The PDK used here is IHP SG13G2 with a modified .lib file: the timing, capacitance and power values were changed, while the .lef, .gds and wire RC files are unchanged. All results below are for the modified .lib, and differ from what the original PDK gives.

--- src/rtl/gf128_pkg.sv ---
// Shared GF(2^128) definitions used by the sequential reducer and by gf128_naive users.
// Contents: field/product widths, low byte of the reduction polynomial, reducer FSM states.
// No logic, constants and types only.
package gf128_pkg;

  localparam int         GF128_W        = 128;
  localparam int         GF128_PROD_W   = 256;
  // P(x) = x^128 + x^7 + x^2 + x + 1; this byte holds the terms below x^128.
  localparam logic [7:0] GF128_POLY_LOW = 8'h87;

  typedef enum logic [1:0] {
    IDLE,
    BUSY,
    DONE
  } gf128_state_t;

endpackage

--- src/rtl/gf128_fold_step.sv ---
// One reduction step: folds the k-th CHUNK_W-bit chunk of the upper product half into lower bits.
// Latency: purely combinational. Backpressure: none, it is a pure function of w and k.
// Ports: w (256-bit work value), k (fold index, 0 = topmost chunk), w_next (w after the fold).
module gf128_fold_step
  import gf128_pkg::*;
#(
  parameter  int CHUNK_W = 32,
  localparam int KW      = $clog2(GF128_W / CHUNK_W)
) (
  input  logic [GF128_PROD_W-1:0] w,
  input  logic [KW-1:0]           k,
  output logic [GF128_PROD_W-1:0] w_next
);

  logic [7:0]              base;
  logic [7:0]              s;
  logic [CHUNK_W-1:0]      t;
  logic [GF128_PROD_W-1:0] tw;
  logic [GF128_PROD_W-1:0] clr;
  logic [GF128_PROD_W-1:0] acc;

  always_comb begin
    // Chunk k occupies bits [base +: CHUNK_W], i.e. x^(128+s) .. x^(128+s+CHUNK_W-1).
    base = 8'(GF128_PROD_W - (int'(k) + 1) * CHUNK_W);
    s    = 8'(GF128_W - (int'(k) + 1) * CHUNK_W);
    t    = w[base +: CHUNK_W];
    tw   = GF128_PROD_W'(t);
    clr  = GF128_PROD_W'({CHUNK_W{1'b1}}) << base;
    acc  = w & ~clr;
    // x^(128+s+j) == x^(s+j) * (x^7 + x^2 + x + 1). For k = 0 the x^7 term spills into
    // bits 128..134, which sit in the last chunk and are cleaned up by the final fold.
    for (int j = 0; j < 8; j++) begin
      if (GF128_POLY_LOW[j]) begin
        acc = acc ^ (tw << (s + 8'(j)));
      end
    end
    w_next = acc;
  end

endmodule

--- src/rtl/gf128_reduce_seq.sv ---
// Sequential reduction of a 256-bit carryless product modulo x^128 + x^7 + x^2 + x + 1.
// Latency: accept in cycle t, out_valid first high in cycle t+1+128/CHUNK_W.
// Backpressure: one product at a time; result held while out_ready=0, in_ready only in IDLE.
// Ports: clk, rst (sync, active-high); in_valid/in_ready/product_in; out_valid/out_ready/result.
module gf128_reduce_seq
  import gf128_pkg::*;
#(
  parameter int CHUNK_W = 32
) (
  input  logic                    clk,
  input  logic                    rst,
  input  logic                    in_valid,
  output logic                    in_ready,
  input  logic [GF128_PROD_W-1:0] product_in,
  output logic                    out_valid,
  input  logic                    out_ready,
  output logic [GF128_W-1:0]      result
);

  localparam int            NFOLD    = GF128_W / CHUNK_W;
  localparam int            KW       = $clog2(NFOLD);
  localparam logic [KW-1:0] CNT_LAST = KW'(NFOLD - 1);

  gf128_state_t            state, state_nxt;
  logic [KW-1:0]           cnt, cnt_nxt;
  logic [GF128_PROD_W-1:0] w, w_nxt, w_fold;

  gf128_fold_step #(
    .CHUNK_W(CHUNK_W)
  ) u_fold (
    .w     (w),
    .k     (cnt),
    .w_next(w_fold)
  );

  always_ff @(posedge clk) begin
    if (rst) begin
      state <= IDLE;
      cnt   <= '0;
      w     <= '0;
    end else begin
      state <= state_nxt;
      cnt   <= cnt_nxt;
      w     <= w_nxt;
    end
  end

  always_comb begin
    state_nxt = state;
    cnt_nxt   = cnt;
    w_nxt     = w;
    in_ready  = 1'b0;
    out_valid = 1'b0;
    case (state)
      IDLE: begin
        in_ready = 1'b1;
        if (in_valid) begin
          w_nxt     = product_in;
          cnt_nxt   = '0;
          state_nxt = BUSY;
        end
      end
      BUSY: begin
        w_nxt   = w_fold;
        cnt_nxt = cnt + KW'(1);
        if (cnt == CNT_LAST) begin
          state_nxt = DONE;
        end
      end
      DONE: begin
        out_valid = 1'b1;
        if (out_ready) begin
          state_nxt = IDLE;
        end
      end
      default: state_nxt = IDLE;
    endcase
  end

  // After the last fold the upper half is zero, so the low half is the reduced value.
  assign result = w[GF128_W-1:0];

endmodule

--- config.mk ---
export PLATFORM = ihp-sg13g2
export DESIGN_NAME = gf128_reduce_seq
export DESIGN_NICKNAME = d
export VERILOG_FILES = /design/src/rtl/gf128_pkg.sv /design/src/rtl/gf128_fold_step.sv /design/src/rtl/gf128_reduce_seq.sv
export SDC_FILE = /design/constraint.sdc
export NUM_CORES = 1
export LEC_CHECK = 0
export ABC_AREA = 0
export BUFFER_PORTS_ARGS = -buffer_cell sg13g2_buf_2
export CORE_UTILIZATION = 53
export DETAILED_ROUTE_END_ITERATION = 16
export LIB_FILES = /design/modified/sg13g2_stdcell_typ_1p20V_25C.lib
export PLACE_DENSITY_LB_ADDON = 0.15
export SLEW_MARGIN = 20
export SYNTH_ARGS = -nofsm -noshare
export SYNTH_HDL_FRONTEND = slang
export SYNTH_SLANG_ARGS = --single-unit
--- constraint.sdc ---
create_clock -name clk -period 1.7 [get_ports clk]
set_clock_uncertainty 0.15 [all_clocks]
set_input_delay 0.34 -clock clk [delete_from_list [all_inputs] [get_ports clk]]
set_output_delay 0.34 -clock clk [all_outputs]
set_load 0.02 [all_outputs]
--- ihp-sg13g2_excerpts/config.mk ---
# Some lines of ihp-sg13g2/config.mk
# A value set with ?= is a default, which the design's own settings replace.
export DONT_USE_CELLS += \
sg13g2_lgcp_1 \
sg13g2_sighold \
sg13g2_slgcp_1 \
sg13g2_dfrbp_2
export MIN_ROUTING_LAYER    ?= Metal2
export MAX_ROUTING_LAYER    ?= Metal5
--- ihp-sg13g2_excerpts/tech.lef ---
# Some lines of ihp-sg13g2/lef/sg13g2_tech.lef
LAYER Metal1
  TYPE ROUTING ;
  DIRECTION HORIZONTAL ;
  PITCH 0.42 ;
  WIDTH 0.16 ;
END Metal1
LAYER Metal2
  TYPE ROUTING ;
  DIRECTION VERTICAL ;
  PITCH 0.48 ;
  WIDTH 0.20 ;
END Metal2
LAYER Metal3
  TYPE ROUTING ;
  DIRECTION HORIZONTAL ;
  PITCH 0.42 ;
  WIDTH 0.20 ;
END Metal3
LAYER Metal4
  TYPE ROUTING ;
  DIRECTION VERTICAL ;
  PITCH 0.48 ;
  WIDTH 0.20 ;
END Metal4
LAYER Metal5
  TYPE ROUTING ;
  DIRECTION HORIZONTAL ;
  PITCH 0.42 ;
  WIDTH 0.20 ;
END Metal5
# Some lines of ihp-sg13g2/lef/sg13g2_stdcell.lef
SITE CoreSite
  CLASS CORE ;
  SIZE 0.48 BY 3.78 ;
END CoreSite
--- ihp-sg13g2_excerpts/setRC.tcl ---
# Some lines of ihp-sg13g2/setRC.tcl
# Resistance in kohm and capacitance in pF, per um of wire. Final timing uses extracted values instead.
set_layer_rc -layer Metal2 -resistance 2.53519E-03 -capacitance 1.69121E-04
set_layer_rc -layer Metal3 -resistance 1.54329E-03 -capacitance 1.82832E-04
set_layer_rc -layer Metal4 -resistance 6.31424E-04 -capacitance 1.66454E-04
set_layer_rc -layer Metal5 -resistance 6.84051E-04 -capacitance 8.57431E-05
set_wire_rc -signal -resistance 2.07259E-03 -capacitance 1.73072E-04
set_wire_rc -clock -resistance 2.48603E-03 -capacitance 1.44812E-04
--- ihp-sg13g2_excerpts/modified/cells.lib ---
/* modified .lib: these are not the original PDK's values */
/* Excerpt of the modified library that the flow read. It holds, for a selection of cell families,
   the type with the most total area after synthesis of the first run. It also covers part of the
   worst setup path after layout of the first run. Delay tables are given for some arcs of that
   path, cut to the rows and columns near its slews and loads. Further tables are examples, with
   their first few index points only. Everything else is left out. */
/* /design/modified/sg13g2_stdcell_typ_1p20V_25C.lib (modified) */
library (sg13g2_stdcell_typ_1p20V_25C) {
  delay_model : table_lookup;
  capacitive_load_unit (1,pf);
  leakage_power_unit : "1pW";
  time_unit : "1ns";
  voltage_unit : "1V";
  nom_voltage : 1.2;
  power_lut_template (POWER_7x7ds1) {
    variable_1 : input_transition_time;
    variable_2 : total_output_net_capacitance;
  }
  lu_table_template (TIMING_DELAY_7x7ds1) {
    variable_1 : input_net_transition;
    variable_2 : total_output_net_capacitance;
  }
  power_lut_template (passive_POWER_7x1ds1) {
    variable_1 : input_transition_time;
  }
  cell (sg13g2_a21oi_1) {
    area : 9.072;
    cell_leakage_power : 167.136;
    pin (Y) {
      direction : "output";
      function : "!((A1*A2)+B1)";
      timing () {
        related_pin : "A1";
        timing_sense : negative_unate;
        timing_type : combinational;
        cell_rise (TIMING_DELAY_7x7ds1) {
          index_1 ("0.0186, 0.0966");
          index_2 ("0.001, 0.0234, 0.039");
          values ( \
            "0.0426883, 0.16262, 0.24455", \
            "0.0661095, 0.192157, 0.274473" \
          );
        }
      }
      internal_power () {
        related_pin : "B1";
        rise_power (POWER_7x7ds1) {
          index_1 ("0.0186, 0.0966");
          index_2 ("0.001, 0.0234, 0.039");
          values ( \
            "0.00403475, 0.00483976, 0.0047655", \
            "0.0039278, 0.00439202, 0.00447843" \
          );
        }
      }
    }
    pin (A1) {
      direction : "input";
      capacitance : 0.00440032;
    }
    pin (A2) {
      direction : "input";
      capacitance : 0.00445226;
    }
    pin (B1) {
      direction : "input";
      capacitance : 0.0042023;
    }
  }
  cell (sg13g2_and2_1) {
    area : 9.072;
    cell_leakage_power : 141.738;
    pin (X) {
      direction : "output";
      function : "(A*B)";
      timing () {
        related_pin : "A";
        timing_sense : positive_unate;
        timing_type : combinational;
        cell_rise (TIMING_DELAY_7x7ds1) {
          index_1 ("0.0186, 0.0966");
          index_2 ("0.001, 0.0234");
          values ( \
            "0.0835348, 0.170203", \
            "0.124094, 0.211989" \
          );
        }
      }
    }
    pin (A) {
      direction : "input";
      capacitance : 0.0029748;
    }
    pin (B) {
      direction : "input";
      capacitance : 0.00296726;
    }
  }
  cell (sg13g2_buf_16) {
    area : 45.36;
    pin (X) {
      direction : "output";
      function : "A";
      timing () {
        related_pin : "A";
        timing_sense : positive_unate;
        timing_type : combinational;
        cell_fall (TIMING_DELAY_7x7ds1) {
          index_1 ("0.0186, 0.0966, 0.174");
          index_2 ("0.001, 0.3744");
          values ( \
            "0.106678, 0.218956", \
            "0.169265, 0.283731", \
            "0.210821, 0.328737" \
          );
        }
      }
    }
    pin (A) {
      direction : "input";
      capacitance : 0.0209714;
    }
  }
  cell (sg13g2_buf_2) {
    area : 9.072;
    cell_leakage_power : 245.086;
    pin (X) {
      direction : "output";
      function : "A";
    }
    pin (A) {
      direction : "input";
      capacitance : 0.00322169;
    }
  }
  cell (sg13g2_buf_8) {
    area : 23.5872;
    pin (X) {
      direction : "output";
      function : "A";
      timing () {
        related_pin : "A";
        timing_sense : positive_unate;
        timing_type : combinational;
        cell_fall (TIMING_DELAY_7x7ds1) {
          index_1 ("0.0186, 0.0966");
          index_2 ("0.001, 0.1872");
          values ( \
            "0.106539, 0.217307", \
            "0.169335, 0.282147" \
          );
        }
      }
    }
    pin (A) {
      direction : "input";
      capacitance : 0.0105359;
    }
  }
  cell (sg13g2_dfrbpq_1) {
    area : 48.9888;
    cell_leakage_power : 490.095;
    pin (Q) {
      direction : "output";
      function : "IQ";
    }
    pin (CLK) {
      direction : "input";
      capacitance : 0.00296356;
      internal_power () {
        rise_power (passive_POWER_7x1ds1) {
          index_1 ("0.0186, 0.0966");
          values ( \
            "0.0173435, 0.016737" \
          );
        }
      }
    }
    pin (D) {
      direction : "input";
      capacitance : 0.00151899;
    }
    pin (RESET_B) {
      direction : "input";
      capacitance : 0.00544273;
    }
    ff (IQ,IQN) {
      clear : "RESET_B'";
      clocked_on : "CLK";
      next_state : "D";
    }
  }
  cell (sg13g2_dfrbpq_2) {
    area : 50.8032;
    pin (Q) {
      direction : "output";
      function : "IQ";
      timing () {
        related_pin : "CLK";
        timing_sense : non_unate;
        timing_type : rising_edge;
        cell_fall (TIMING_DELAY_7x7ds1) {
          index_1 ("0.0186, 0.0966");
          index_2 ("0.001, 0.0468");
          values ( \
            "0.191815, 0.263544", \
            "0.235029, 0.306675" \
          );
        }
      }
    }
    pin (CLK) {
      direction : "input";
      capacitance : 0.00297359;
    }
    pin (D) {
      direction : "input";
      capacitance : 0.00152291;
    }
    pin (RESET_B) {
      direction : "input";
      capacitance : 0.00548987;
    }
    ff (IQ,IQN) {
      clear : "RESET_B'";
      clocked_on : "CLK";
      next_state : "D";
    }
  }
  cell (sg13g2_inv_1) {
    area : 5.4432;
    cell_leakage_power : 57.9629;
    pin (Y) {
      direction : "output";
      function : "!(A)";
      timing () {
        related_pin : "A";
        timing_sense : negative_unate;
        timing_type : combinational;
        cell_rise (TIMING_DELAY_7x7ds1) {
          index_1 ("0.0186, 0.0966");
          index_2 ("0.001, 0.0234, 0.039");
          values ( \
            "0.0275567, 0.113762, 0.171704", \
            "0.0533768, 0.170688, 0.230938" \
          );
        }
      }
    }
    pin (A) {
      direction : "input";
      capacitance : 0.00375636;
    }
  }
  cell (sg13g2_mux2_1) {
    area : 18.144;
    cell_leakage_power : 256.193;
    pin (X) {
      direction : "output";
      function : "(!S*A0)+(S*A1)";
      timing () {
        related_pin : "A0";
        timing_sense : positive_unate;
        timing_type : combinational;
        cell_rise (TIMING_DELAY_7x7ds1) {
          index_1 ("0.0186, 0.0966");
          index_2 ("0.001, 0.0234");
          values ( \
            "0.0886492, 0.167891", \
            "0.128499, 0.208114" \
          );
        }
      }
    }
    pin (A0) {
      direction : "input";
      capacitance : 0.00280836;
    }
    pin (A1) {
      direction : "input";
      capacitance : 0.00291346;
    }
    pin (S) {
      direction : "input";
      capacitance : 0.00510081;
    }
  }
  cell (sg13g2_nand2_2) {
    area : 10.8864;
    cell_leakage_power : 178.26;
    pin (Y) {
      direction : "output";
      function : "!(A*B)";
      timing () {
        related_pin : "A";
        timing_sense : negative_unate;
        timing_type : combinational;
        cell_rise (TIMING_DELAY_7x7ds1) {
          index_1 ("0.0186, 0.0966");
          index_2 ("0.001, 0.0468");
          values ( \
            "0.0226937, 0.0962293", \
            "0.0432588, 0.143581" \
          );
        }
      }
    }
    pin (A) {
      direction : "input";
      capacitance : 0.00598303;
    }
    pin (B) {
      direction : "input";
      capacitance : 0.00611305;
    }
  }
  cell (sg13g2_nor2_1) {
    area : 7.2576;
    cell_leakage_power : 135.995;
    pin (Y) {
      direction : "output";
      function : "!(A+B)";
    }
    pin (A) {
      direction : "input";
      capacitance : 0.0040441;
    }
    pin (B) {
      direction : "input";
      capacitance : 0.00388235;
    }
  }
  cell (sg13g2_nor2_2) {
    area : 10.8864;
    pin (Y) {
      direction : "output";
      function : "!(A+B)";
      timing () {
        related_pin : "B";
        timing_sense : negative_unate;
        timing_type : combinational;
        cell_rise (TIMING_DELAY_7x7ds1) {
          index_1 ("0.0186, 0.0966, 0.174");
          index_2 ("0.0234, 0.039, 0.0648");
          values ( \
            "0.0953445, 0.139176, 0.210971", \
            "0.127912, 0.172728, 0.245026", \
            "0.155148, 0.203928, 0.278217" \
          );
        }
      }
    }
    pin (A) {
      direction : "input";
      capacitance : 0.00771842;
    }
    pin (B) {
      direction : "input";
      capacitance : 0.00745375;
    }
  }
  cell (sg13g2_o21ai_1) {
    area : 9.072;
    cell_leakage_power : 163.366;
    pin (Y) {
      direction : "output";
      function : "!((A1+A2)*B1)";
      timing () {
        related_pin : "A1";
        timing_sense : negative_unate;
        timing_type : combinational;
        cell_rise (TIMING_DELAY_7x7ds1) {
          index_1 ("0.0186, 0.0966, 0.174");
          index_2 ("0.001, 0.0234, 0.039");
          values ( \
            "0.0641678, 0.214682, 0.317745", \
            "0.0915344, 0.245791, 0.349125", \
            "0.109329, 0.272414, 0.376127" \
          );
        }
      }
    }
    pin (A1) {
      direction : "input";
      capacitance : 0.00468645;
    }
    pin (A2) {
      direction : "input";
      capacitance : 0.00464343;
    }
    pin (B1) {
      direction : "input";
      capacitance : 0.00446139;
    }
  }
  cell (sg13g2_or4_1) {
    area : 14.5152;
    cell_leakage_power : 142.725;
    pin (X) {
      direction : "output";
      function : "(A+B+C+D)";
      timing () {
        related_pin : "A";
        timing_sense : positive_unate;
        timing_type : combinational;
        cell_rise (TIMING_DELAY_7x7ds1) {
          index_1 ("0.0186, 0.0966, 0.174");
          index_2 ("0.001, 0.0234, 0.039");
          values ( \
            "0.0857885, 0.174233, 0.230348", \
            "0.1405, 0.22875, 0.284884", \
            "0.178307, 0.268125, 0.324054" \
          );
        }
      }
    }
    pin (A) {
      direction : "input";
      capacitance : 0.00383002;
    }
    pin (B) {
      direction : "input";
      capacitance : 0.00369578;
    }
    pin (C) {
      direction : "input";
      capacitance : 0.0036473;
    }
    pin (D) {
      direction : "input";
      capacitance : 0.00352579;
    }
  }
  cell (sg13g2_tiehi) {
    area : 7.2576;
    cell_leakage_power : 51.0982;
    pin (L_HI) {
      direction : "output";
      function : "1";
    }
  }
  cell (sg13g2_xnor2_1) {
    area : 14.5152;
    cell_leakage_power : 251.249;
    pin (Y) {
      direction : "output";
      function : "!(A^B)";
      timing () {
        related_pin : "A";
        timing_sense : non_unate;
        timing_type : combinational;
        cell_rise (TIMING_DELAY_7x7ds1) {
          index_1 ("0.0186, 0.0966, 0.174");
          index_2 ("0.001, 0.0234, 0.039");
          values ( \
            "0.0592917, 0.203192, 0.301218", \
            "0.0893122, 0.238255, 0.336678", \
            "0.107961, 0.26854, 0.367813" \
          );
        }
      }
      internal_power () {
        related_pin : "B";
        rise_power (POWER_7x7ds1) {
          index_1 ("0.0186, 0.0966, 0.174");
          index_2 ("0.001, 0.0234");
          values ( \
            "0.0152729, 0.0152095", \
            "0.0146255, 0.0149282", \
            "0.0146363, 0.014955" \
          );
        }
      }
    }
    pin (A) {
      direction : "input";
      capacitance : 0.00865756;
    }
    pin (B) {
      direction : "input";
      capacitance : 0.007836;
    }
  }
}
Results with the modified .lib:
Cells and area after synthesis of the first run, for the excerpt's cell types
Cells by type: dfrbpq_1 (number 260, area of all instances 12737.1 µm²); xnor2_1 (number 213, area of all instances 3091.7 µm²); a21oi_1 (number 277, area of all instances 2512.9 µm²); o21ai_1 (number 234, area of all instances 2122.8 µm²); buf_2 (number 143, area of all instances 1297.3 µm²); buf_8 (number 52, area of all instances 1226.5 µm²); nand2_2 (number 90, area of all instances 979.8 µm²); buf_16 (number 19, area of all instances 861.8 µm²); inv_1 (number 131, area of all instances 713.1 µm²); or4_1 (number 46, area of all instances 667.7 µm²); nor2_1 (number 74, area of all instances 537.1 µm²); and2_1 (number 43, area of all instances 390.1 µm²); nor2_2 (number 8, area of all instances 87.1 µm²); mux2_1 (number 3, area of all instances 54.4 µm²); tiehi (number 1, area of all instances 7.3 µm²); types not in the excerpt (22) (number 816, area of all instances 8186.3 µm²); total (number 2410, area of all instances 35473.0 µm²).

Cell delays on the worst setup path of the routed design of the first run
Loads are pin plus wire capacitance. Wire resistance can move a delay away from a plain table lookup.

Kind: reg2out. Clock arrival at the launching flip-flop: 0.6278 ns.

Arc by arc: dfrbpq_2 (timing arc CLK to Q, edge in and out rise to fall, wire delay to the input 0.0000 ns, slew at the input 0.0503 ns, output load 0.0244 pF, arc delay 0.2459 ns); buf_8 (timing arc A to X, edge in and out fall to fall, wire delay to the input 0.0003 ns, slew at the input 0.0574 ns, output load 0.0517 pF, arc delay 0.1678 ns); buf_16 (timing arc A to X, edge in and out fall to fall, wire delay to the input 0.0006 ns, slew at the input 0.0585 ns, output load 0.0738 pF, arc delay 0.1604 ns); buf_16 (timing arc A to X, edge in and out fall to fall, wire delay to the input 0.0009 ns, slew at the input 0.0506 ns, output load 0.0221 pF, arc delay 0.1387 ns); nor2_2 (timing arc B to Y, edge in and out fall to rise, wire delay to the input 0.0002 ns, slew at the input 0.0358 ns, output load 0.0242 pF, arc delay 0.1044 ns); buf_8 (timing arc A to X, edge in and out rise to rise, wire delay to the input 0.0008 ns, slew at the input 0.1166 ns, output load 0.0237 pF, arc delay 0.1844 ns).

Arrival time: 1.6326 ns. Data required time: 1.2100 ns. Setup slack: -0.4226 ns.

Results with the modified .lib:
==> results of run 1 <==
-- cell families (layout without fill, tap and decap cells) --
group,Yosys count,in the layout,share of synthesized area [%]
compound gates,613,613,16.5
buf+inv,543,1189,16.2
xor+xnor,305,305,12.5
mux,3,3,0.153
simple gates,685,685,18.8
flops,260,260,35.9
other cells,1,260,0.0205
-- worst paths after layout --
path / startpoint / slack, ns / depth (start not counted) / to
max: state[1] / -0.42 / 5 / in_ready
min: rst / 0.05 / 3 / state[1]
max reg2reg: state[1] / -0.37 / 9 / w[239]
min reg2reg: w[117] / 0.22 / 2 / w[117]
-- cell usage in the layout (no fill, tap or decap), types with 8 or more instances in the layout --
cell,synthesis,routed
sg13g2_inv_1,131,131
sg13g2_and2_1,43,42
sg13g2_dfrbpq_2,0,64
sg13g2_or2_1,54,52
sg13g2_nand2_2,90,92
sg13g2_dfrbpq_1,260,196
sg13g2_a21oi_1,277,255
sg13g2_and4_1,20,20
sg13g2_buf_8,52,195
sg13g2_buf_1,168,135
sg13g2_nand2_1,90,88
sg13g2_xor2_1,92,92
sg13g2_nand2b_1,49,48
sg13g2_nor2_2,8,43
sg13g2_buf_2,143,355
sg13g2_a21o_1,39,39
sg13g2_nand3b_1,47,47
sg13g2_buf_4,28,12
sg13g2_xnor2_1,213,213
sg13g2_a21oi_2,0,22
sg13g2_buf_16,19,117
sg13g2_nand3_1,100,100
sg13g2_o21ai_1,234,234
sg13g2_nor2b_1,12,8
sg13g2_nor3_1,35,31
sg13g2_or4_1,46,46
sg13g2_a22oi_1,56,56
sg13g2_dlygate4sd3_1,0,242
sg13g2_tiehi,1,260
sg13g2_nor2_1,74,39
-- repair_timing --
| item | CTS | global route |
|---|---|---|
| pin swaps | 13 | 172 |
| setup endpoints to repair | 269 | 334 |
| hold buffers | 242 | 0 |
| setup buffers | 23 | 31 |
| gates resized for setup | 149 | 361 |
| cloned | 0 | 0 |
| hold endpoints to repair | 242 | 0 |
-- where the power goes --
part           switching [uW]  internal [uW]  total [uW]
sequential                570          14000       14600
combinational            2220           2820        5050
clock                    2220           3830        6050
-- flip-flops by register name, summed over array words and instances, names as in the netlist --
name	flops
state	2
cnt	2
w	256
-- metal layers --
layer | vias to the layer above | track usage [%]
Metal4 | 12 | 1.59
Metal3 | 835 | 21.5
Metal2 | 9002 | 33.6
Metal1 | 9611 | -
Metal5 | - | 0
-- metrics by stage --
stage / hold slack, ns / total power [uW]
2_1_floorplan: 0.174 / 17500
3_3_place_gp: 0.194 / 18400
3_5_place_dp: 0.201 / 18500
4_1_cts: 0.000138 / 24900
5_1_grt: 0.00826 / 26300
6_report: 0.0494 / 25700
-- area by class of cell --
cell class | count | area (um^2) | area share (%)
Sequential cell | 260 | 12900 | 25.2
Timing Repair Buffer | 1006 | 16200 | 31.7
Multi-Input combinational cell | 1606 | 17300 | 33.9
Clock buffer | 50 | 2050 | 4.02
Inverter | 133 | 731 | 1.43
Tie cell | 260 | 1890 | 3.70
-- worst min-delay path: stages --
cell and delay [ns]:
sg13g2_buf_2 0.11, sg13g2_buf_2 0.26, sg13g2_nor2_1 0.08
==> impl_results.rst, run 1 <==
.. list-table::
   :header-rows: 1

   * - Metric
     - Value
   * - Outcome
     - finished with violations
   * - Violated checks
     - negative setup slack
   * - Area growth, synth to finish
     - 43.8%
   * - Number of rows in the core area
     - 68
   * - Library cells used by synthesis
     - 37
   * - Die area
     - 86300 um^2
   * - Primary flip-flop cell chosen by synthesis mapping
     - sg13g2_dfrbpq_1
   * - Tightest Hold Check Type
     - input pin to flip-flop
   * - Antenna violations before repair
     - 0
   * - Clock net sink count
     - 260
   * - Part of the Yosys area used for sequential elements
     - 35.9%
   * - CP cell instances
     - buf_8 > buf_16 > buf_16 > nor2_2 > buf_8
   * - Tightest Pin Transition
     - 0.403 ns
   * - Weighted congestion reported at the end of routability-driven placement
     - 0.567
   * - Slowest stage cell, crit path
     - sg13g2_dfrbpq_2
   * - Pins over their fanout limit
     - 0
   * - CP delay by family, top
     - buffers and inverters
   * - Data required time of the worst path
     - 1.21 ns
   * - Design area
     - 51000 um^2
   * - PD cells
     - 503 nW/um^2
   * - Vias per cell
     - 5.87
   * - Worst setup slack after placement
     - -0.679 ns
   * - Synthesis Warnings
     - 1
   * - Clock latency at the later pin of the worst-skew pair
     - 0.65 ns
   * - Number of hold violations in the final report
     - 0
   * - Netlist Area Pre-Place
     - 35500 um^2
   * - Post-route Metal2 wirelength
     - 50400 um
   * - Worst setup EP type
     - output port
   * - Amount of wire on Metal3 after detailed routing
     - 41800 um
   * - Worst ir drop on vdd
     - 9.59 mV
   * - Metal4 Routed Length
     - 6710 um
   * - Bufs on Longest Clock Path
     - 3
   * - Final core utilization
     - 76.9%
   * - Clock-pin slew reported for the worst setup and hold paths after clock tree synthesis
     - 0.05 ns
   * - TritonCTS clock tree
     - done
   * - Biggest fanout along the worst timing path
     - 6
   * - Leading area contributor after synthesis
     - sg13g2_dfrbpq_1
   * - Antenna Diode Count
     - 0
   * - Instance area after placement
     - 39900 um^2
   * - Start-to-end type of the worst setup path
     - flip-flop to output port
   * - Setup repair after global routing missed its margin
     - true
   * - DRC violation count after routing
     - 0
   * - Iteration count of the initial detailed-routing pass
     - 4
   * - Nets
     - 3569
   * - Iteration-0 DRC Markers
     - 1519
   * - Die height
     - 294 um
   * - Die width
     - 294 um
   * - Core outline area
     - 66400 um^2
   * - Number of flip-flops and latches in the synthesized netlist
     - 260
   * - Worst path arrival time
     - 1.63 ns
   * - Number of non-filler instances in the completed layout
     - 3315
   * - Remaining global-route overflow
     - 0
   * - Worst slew slack as a fraction of its limit
     - 83.9%
   * - Number of global-route vias before repair
     - 19100
   * - Total Routed Length
     - 98900 um
   * - Root buf cell
     - sg13g2_buf_8
   * - Buffers added on ports
     - 389
   * - Mapped Avg Cell Area
     - 14.7 um^2
   * - Period minus WS final
     - 2.12 ns
   * - Post-detail-place hpwl
     - 70800 um
   * - Detail Route Antenna Nets
     - 0
   * - Number of max-slew violations in the final report
     - 0
   * - Fill cell count
     - 2579
   * - Final worst-path setup slack
     - -0.423 ns
   * - Global-route wire length before repair
     - 140000 um
   * - Most numerous cell types in the synthesized netlist
     - sg13g2_a21oi_1 (277), sg13g2_dfrbpq_1 (260), sg13g2_o21ai_1 (234)
   * - Highest routed metal layer
     - Metal5
   * - DP Cell Count
     - 2979
   * - Well Taps
     - 0
   * - Number of max-cap violations
     - 0
   * - Share of final-layout standard cells stronger than drive strength 1
     - 27.7%
   * - Most repeated cell in the gate-level netlist after synthesis
     - sg13g2_a21oi_1
   * - Largest cells by area after synthesis
     - sg13g2_dfrbpq_1 (36%), sg13g2_xnor2_1 (8.7%), sg13g2_a21oi_1 (7.1%), sg13g2_o21ai_1 (6.0%), sg13g2_xor2_1 (3.8%)
   * - IO Count
     - 390
   * - Clock buffer count from CTS
     - 42
   * - Share of the synthesized area in the top cell type
     - 35.9%
   * - Critical path's largest stage delay
     - 0.25 ns
   * - Number of endpoints failing setup at the final stage
     - 255
   * - Final period utilization
     - 125%
   * - Upper clock frequency limit
     - 0.471 GHz
   * - Overall global routing resource usage
     - 13.9%
   * - Number of levels the H-tree was split into
     - 3
   * - Largest net degree at the start of global routing
     - 9
   * - Per-cell routed wire length
     - 29.8 um
   * - WP buf/inv
     - 4
   * - Vias
     - 19500
   * - Post-synthesis cell count
     - 2410
   * - Sum of negative setup slack
     - -61.40 ns
   * - Initial standard-cell utilization of the core
     - 53.4%
   * - Critical path launch point type
     - flip-flop
   * - Leakage power
     - 1.69 uW
(Power assumes the default switching activity.)
==> inputs of run 2 (changes only) <==
Settings changed: SKIP_LAST_GASP set to 1.
Results with the modified .lib:
==> run 2 against run 1 <==
The flow still finishes with violations (negative setup slack). Critical path depth did not move. Routed wire length rose by 0.60%. Total power barely moved. First-iteration DRC count fell by 6.9%. Register-to-register slack barely moved.
==> impl_results.rst, run 2 (synthesis results as in run 1) <==
.. list-table::
   :header-rows: 1

   * - Metric
     - Value
   * - Number of max-cap violations
     - 0 (unchanged)
   * - Number of non-filler instances in the completed layout
     - 3317 (+0.060%)
   * - TritonCTS clock tree
     - done
   * - Core outline area
     - 66400 um^2 (unchanged)
   * - Setup repair after global routing missed its margin
     - true
   * - Total Routed Length
     - 99500 um (+0.60%)
   * - Antenna Diode Count
     - 0 (unchanged)
   * - Upper clock frequency limit
     - 0.473 GHz (+0.43%)
   * - Clock net sink count
     - 260 (unchanged)
   * - Commonest non-fill, non-tap cell in the layout
     - sg13g2_buf_2
   * - Logic depth of the worst setup path including buffers
     - 5 (unchanged)
   * - Vias
     - 19500 (+0.14%)
   * - Bufs on Longest Clock Path
     - 3 (unchanged)
   * - Tightest Pin Transition
     - 0.403 ns (-0.000170 ns)
   * - Violated checks
     - negative setup slack
   * - Die width
     - 294 um (unchanged)
   * - Final worst-path setup slack
     - -0.414 ns (+0.00905 ns)
   * - Number of hold violations in the final report
     - 0 (unchanged)
   * - Highest routed metal layer
     - Metal5
   * - Pins over their fanout limit
     - 0 (unchanged)
   * - Critical path's largest stage delay
     - 0.25 ns (about the same)
   * - Post-detail-place hpwl
     - 70800 um (unchanged)
   * - Cell type with the highest occurrence count on the critical path
     - sg13g2_buf_8
   * - Multi-input gate area in the final layout
     - 17300 um^2 (-0.17%)
   * - Number of endpoints failing setup at the final stage
     - 253 (-0.78%)
   * - CP cell instances
     - buf_8 > buf_16 > buf_1 > nor2b_2 > buf_8
   * - Worst Setup SP
     - state[1]
   * - Root buf cell
     - sg13g2_buf_8
   * - Worst path arrival time
     - 1.62 ns (about the same)
   * - Final period utilization
     - 124% (-0.53 points)
   * - Critical path launch point type
     - flip-flop
   * - Worst hold-check slack
     - 0.0673 ns (+0.0179 ns)
   * - Number of flip-flops in the largest register
     - 256 (unchanged)
   * - Worst ir drop on vdd
     - 10.1 mV (+5.7%)
   * - Clock-pin slew reported for the worst setup and hold paths after clock tree synthesis
     - 0.05 ns (about the same)
   * - Nets
     - 3571 (+0.056%)
   * - FF-to-FF End
     - w[84]
   * - Number of rows in the core area
     - 68 (unchanged)
   * - Initial standard-cell utilization of the core
     - 53.4% (unchanged)
   * - WP buf/inv
     - 4 (unchanged)
   * - Tightest Hold Check Type
     - input pin to flip-flop
   * - Biggest fanout along the worst timing path
     - 3 (-3)
   * - Start-to-end type of the worst setup path
     - flip-flop to output port
   * - Weighted congestion reported at the end of routability-driven placement
     - 0.567 (unchanged)
   * - Well Taps
     - 0 (unchanged)
   * - Leakage power
     - 1.69 uW (-0.27%)
   * - IO Count
     - 390 (unchanged)
   * - PD cells
     - 504 nW/um^2 (about the same)
   * - Number of levels the H-tree was split into
     - 3 (unchanged)
   * - CP Capture Point
     - out_valid
   * - Area growth, synth to finish
     - 43.7% (about the same)
   * - Global-route wire length before repair
     - 140000 um (+0.14%)
   * - Worst reg-to-reg path cell count
     - 9 (unchanged)
   * - Vias per cell
     - 5.88 (about the same)
   * - Worst setup slack after placement
     - -0.679 ns (unchanged)
   * - Worst slew slack as a fraction of its limit
     - 83.9% (about the same)
   * - DRC violation count after routing
     - 0 (unchanged)
   * - Final core utilization
     - 76.8% (about the same)
   * - Die area
     - 86300 um^2 (unchanged)
   * - Reg with most FFs
     - w
   * - Period minus WS final
     - 2.11 ns (-0.00905 ns)
   * - Iteration-0 DRC Markers
     - 1414 (-6.9%)
   * - Overall global routing resource usage
     - 13.9% (+0.027 points)
   * - Outcome
     - finished with violations
   * - Clock latency at the later pin of the worst-skew pair
     - 0.64 ns (about the same)
   * - Amount of wire on Metal3 after detailed routing
     - 41700 um (-0.21%)
   * - FF-to-FF setup slack
     - -0.36 ns (about the same)
   * - DP Cell Count
     - 2979 (unchanged)
   * - Number of global-route vias before repair
     - 19100 (-0.026%)
   * - Iteration count of the initial detailed-routing pass
     - 5 (+1)
   * - CP delay by family, top
     - buffers and inverters
   * - Post-route Metal2 wirelength
     - 50800 um (+0.90%)
   * - Sequential cell area in the final layout
     - 12900 um^2 (about the same)
   * - Share of final-layout standard cells stronger than drive strength 1
     - 27.6% (-0.17 points)
   * - Worst r2r src
     - state[1]
   * - Metal4 Routed Length
     - 6850 um (+2.1%)
   * - Fill cell count
     - 2608 (+1.1%)
   * - Per-cell routed wire length
     - 30.0 um (+0.53%)
   * - Data required time of the worst path
     - 1.21 ns (about the same)
   * - Clock buffer count from CTS
     - 42 (unchanged)
   * - Registers with the most flip-flops
     - w (256), cnt (2), state (2)
   * - Largest net degree at the start of global routing
     - 9 (unchanged)
   * - Detail Route Antenna Nets
     - 0 (unchanged)
   * - Number of max-slew violations in the final report
     - 0 (unchanged)
   * - Sum of negative setup slack
     - -54.92 ns (+6.48 ns)
   * - Die height
     - 294 um (unchanged)
   * - Antenna violations before repair
     - 0 (unchanged)
   * - Remaining global-route overflow
     - 0 (unchanged)
   * - Slowest stage cell, crit path
     - sg13g2_dfrbpq_2
   * - Most frequent cells in the layout
     - sg13g2_buf_2 (355), sg13g2_tiehi (260), sg13g2_a21oi_1 (259)
   * - Worst setup EP type
     - output port
   * - Buffers added on ports
     - 389 (unchanged)
-- run 2: cell types whose count changed in the layout (fill, tap and decap cells not counted), moves of 2 or more --
cell | before | now
sg13g2_a21oi_1 | 255 | 259
sg13g2_a21oi_2 | 22 | 18
sg13g2_buf_1 | 135 | 137
sg13g2_buf_4 | 12 | 10
sg13g2_buf_8 | 195 | 197
-- run 2: where the power goes --
| group | switching [uW] | total (uW) | internal, uW |
|---|---|---|---|
| Sequential | 568 | 14600 | 14000 |
| Combinational | 2230 | 5060 | 2830 |
| Clock | 2220 | 6050 | 3830 |
-- run 2: layout make-up --
type	instances	area share [%]
Tie cell	260	3.70
Timing Repair Buffer	1008	31.7
Multi-Input combinational cell	1606	33.9
Clock buffer	50	4.02
Inverter	133	1.43
Sequential cell	260	25.2
-- run 2: per-layer routing --
| layer | GRT usage (%) | vias to the layer above |
|---|---|---|
| Metal5 | 0 | - |
| Metal3 | 21.5 | 843 |
| Metal1 | - | 9610 |
| Metal2 | 33.7 | 9017 |
| Metal4 | 1.59 | 18 |
-- run 2: timing repair --
action / 4_1_cts / 5_1_grt
hold buffers: 243 / 0
hold endpoints to repair: 243 / 0
setup endpoints to repair: 269 / 334
pin swaps: 10 / 165
setup buffers: 23 / 32
cloned: 0 / 0
gates resized for setup: 135 / 372
-- run 2: worst register-to-register path, delay by kind of cell, from the launching register on --
kind	cells	stage delay, ns
buffers and inverters	6	1.10
DFF	1	0.25
AOI/OAI and AO/OA	1	0.10
and+or+nand+nor	2	0.33
-- run 2: metrics by stage --
| stage | area (um^2) | power, uW |
|---|---|---|
| after CTS | 47400 | 24900 |
| after global placement | 39900 | 18400 |
| after detailed placement | 39900 | 18500 |
| after global routing | 51000 | 26300 |
| final | 51000 | 25700 |
| after floorplan | 37500 | 17500 |
-- run 2: how the worst min path moves through the flow --
stage | from | to | cells after the start | slack [ns]
after global routing | product_in[125] | w[125] | 5 | 0.01
after detailed placement | w[49] | w[49] | 2 | 0.20
after global placement | w[66] | w[66] | 2 | 0.19
final | rst | state[1] | 3 | 0.07
after CTS | product_in[44] | w[44] | 5 | 0.0001
after floorplan | w[66] | w[66] | 2 | 0.17
==> inputs of run 3 (changes only) <==
Settings changed: GPL_TIMING_DRIVEN set to 0, SKIP_LAST_GASP 1 to not set.
Results with the modified .lib:
==> run 3 against run 2 <==
Register-to-register slack worse by 0.57 ns. Via count is 7.4% higher. Die area stayed put. Core utilization increased by 0.44 points. Non-clock buffer count is 232 higher. The flow still finishes with violations (negative setup slack). Worst hold slack better by 0.0060 ns. Total power fell by 0.17%. Cell count grew 7.0%. Critical path depth up 5.
==> impl_results.rst, run 3 (synthesis results as in run 1) <==
.. list-table::
   :header-rows: 1

   * - Metric
     - Value
   * - Outcome
     - finished with violations
   * - Violated checks
     - negative setup slack
   * - Number of max-slew violations in the final report
     - 0 (unchanged)
   * - Internal power summed over all cells
     - 20500 uW (-0.62%)
   * - Setup repair after global routing missed its margin
     - true
   * - Post-detail-place hpwl
     - 81300 um (+15%)
   * - Registers with the most flip-flops
     - w (256), cnt (2), state (2)
   * - Number of flip-flops in the largest register
     - 256 (unchanged)
   * - Data required time of the worst path
     - 1.21 ns (about the same)
   * - Leakage power
     - 1.63 uW (-3.6%)
   * - Most frequent cells in the layout
     - sg13g2_buf_2 (539), sg13g2_a21oi_1 (274), sg13g2_tiehi (260)
   * - Net switching fraction of the power
     - 19.9% (+0.36 points)
   * - Area growth, synth to finish
     - 44.6%
   * - Clock net sink count
     - 260 (unchanged)
   * - Overall Power
     - 25700 uW (-0.17%)
   * - Global-route wire length before repair
     - 158000 um (+13%)
   * - Remaining global-route overflow
     - 0 (unchanged)
   * - Final period utilization
     - 161% (+37 points)
   * - PD cells
     - 500 nW/um^2 (-0.73%)
   * - Post-route Metal2 wirelength
     - 53000 um (+4.3%)
   * - Origin of the worst min-delay path
     - product_in[42]
   * - Number of max-cap violations
     - 0 (unchanged)
   * - Worst path arrival time
     - 2.25 ns (+0.63 ns)
   * - Part of the total power dissipated in combinational logic
     - 21.0% (+1.3 points)
   * - Overall global routing resource usage
     - 16.1% (+2.2 points)
   * - Buffers added on ports
     - 387 (-0.51%)
   * - Reg with most FFs
     - w
   * - Number of hold violations in the final report
     - 0 (unchanged)
   * - Root buf cell
     - sg13g2_buf_8
   * - Number of global-route vias before repair
     - 20700 (+8.4%)
   * - Bufs on Longest Clock Path
     - 3 (unchanged)
   * - Clock latency at the later pin of the worst-skew pair
     - 0.66 ns (+0.02 ns)
   * - Per-cell routed wire length
     - 30.8 um (+2.6%)
   * - Worst setup EP type
     - output port
   * - Cell type with the highest occurrence count on the critical path
     - sg13g2_buf_16
   * - Sequential share of power
     - 55.4% (-1.4 points)
   * - Critical path launch point type
     - flip-flop
   * - Switching power
     - 5100 uW (+1.7%)
   * - Start-to-end type of the worst setup path
     - flip-flop to output port
   * - Period minus WS final
     - 2.74 ns (+0.629 ns)
   * - Worst r2r src
     - state[0]
   * - Weighted congestion reported at the end of routability-driven placement
     - 0.575 (+1.3%)
   * - DRC violation count after routing
     - 0 (unchanged)
   * - Iteration count of the initial detailed-routing pass
     - 5 (unchanged)
   * - Vias
     - 20900 (+7.4%)
   * - Clock-pin slew reported for the worst setup and hold paths after clock tree synthesis
     - 0.05 ns (about the same)
   * - CP delay by family, top
     - buffers and inverters
   * - Well Taps
     - 0 (unchanged)
   * - Worst Setup SP
     - state[0]
   * - Commonest non-fill, non-tap cell in the layout
     - sg13g2_buf_2
   * - Number of endpoints failing setup at the final stage
     - 385 (+52%)
   * - IO Count
     - 390 (unchanged)
   * - TritonCTS clock tree
     - done
   * - Amount of wire on Metal3 after detailed routing
     - 45900 um (+10%)
   * - Tightest Pin Transition
     - 0.697 ns (+0.294 ns)
   * - Clock buffer count from CTS
     - 42 (unchanged)
   * - Metal4 Routed Length
     - 9860 um (+44%)
   * - CP cell instances
     - buf_16 > buf_16 > buf_16 > buf_16 > buf_16 > buf_16 > buf_16 > buf_16 > nor2_2 > buf_8
   * - Number of rows in the core area
     - 68 (unchanged)
   * - Vias per cell
     - 5.90 (+0.36%)
   * - Final worst-path setup slack
     - -1.04 ns (-0.629 ns)
   * - Initial standard-cell utilization of the core
     - 53.4% (unchanged)
   * - Critical path's largest stage delay
     - 0.26 ns (about the same)
   * - Largest net degree at the start of global routing
     - 11 (+2)
   * - Upper clock frequency limit
     - 0.365 GHz (-23%)
   * - Die area
     - 86300 um^2 (unchanged)
   * - Nets
     - 3803 (+6.5%)
   * - Worst slew slack as a fraction of its limit
     - 72.2% (-12 points)
   * - WP buf/inv
     - 9 (+5)
   * - Iteration-0 DRC Markers
     - 1971 (+39%)
   * - Detail Route Antenna Nets
     - 0 (unchanged)
   * - Share of final-layout standard cells stronger than drive strength 1
     - 26.0% (-1.5 points)
   * - Antenna violations before repair
     - 0 (unchanged)
   * - Biggest fanout along the worst timing path
     - 4 (+1)
   * - Worst hold-check slack
     - 0.0733 ns (+0.00605 ns)
   * - Worst ir drop on vdd
     - 16.7 mV (+64%)
   * - Antenna Diode Count
     - 0 (unchanged)
   * - Total Routed Length
     - 109000 um (+9.7%)
   * - Pins over their fanout limit
     - 0 (unchanged)
   * - Core outline area
     - 66400 um^2 (unchanged)
   * - Part of the power in the clock network
     - 23.6% (about the same)
   * - Die width
     - 294 um (unchanged)
   * - Number of levels the H-tree was split into
     - 3 (unchanged)
   * - Slowest stage cell, crit path
     - sg13g2_dfrbpq_2
   * - Tightest Hold Check Type
     - input pin to flip-flop
   * - Die height
     - 294 um (unchanged)
-- run 3: path summary, 6_finish.rpt --
path	depth (start not counted)	slack (ns)	to
worst max register to register	14	-0.93	w[214]
worst min register to register	2	0.22	w[106]
worst max-delay path	10	-1.04	in_ready
worst min-delay path	5	0.07	w[42]
-- run 3: timing repair --
item | 4_1_cts | 5_1_grt
pin swaps | 12 | 12
hold endpoints to repair | 251 | 0
setup buffers | 42 | 15
gates resized for setup | 278 | 83
cloned | 0 | 0
hold buffers | 251 | 0
endpoints found under the setup margin | 390 | 390
-- run 3: power by group through the flow --
stage	Clock, uW	Sequential, uW	Combinational (uW)
floorplan	0	14300	3220
detailed placement	0	14400	4490
finish	6050	14200	5390
CTS	6050	14200	5140
global route	6280	14200	5690
global placement	0	14300	4260
-- run 3: metal layers --
layer,track usage (%),vias to the layer above,part of all wire (%)
Metal5,0.137,-,0.35
Metal4,2.26,31,9.0
Metal3,24.2,1180,42
Metal2,39.2,9635,49
Metal1,-,10100,-
-- run 3: stage by stage --
step                area (um^2)  TNS [ns]  utilization [%]  instances  setup slack (ns)
floorplan                 37500     -6.23                -       2669           -0.0532
global placement          41000    -47.61             61.8       3056            -0.421
detailed placement        42000   -526.68             63.3       3190             -3.00
CTS                       50400   -158.17             75.9       3528             -1.11
global route              51300   -219.07             77.3       3549             -1.16
finish                    51300   -183.09             77.3       3549             -1.04
-- run 3: cell type report --
cell class	count	area [um^2]
Timing Repair Buffer	835	11400
Inverter	133	731
Multi-Input combinational cell	1606	17000
Fill cell	2686	15100
Buffer	405	5460
Tie cell	260	1890
Clock buffer	50	2050
Sequential cell	260	12700
-- run 3: worst register-to-register path: cells and delay by family, from the launching register on --
kind | cells | stage delay (ns)
flip-flops | 1 | 0.26
AND/OR/NAND/NOR | 2 | 0.30
buffers and inverters | 10 | 1.59
AO/OA/AOI/OAI | 2 | 0.17
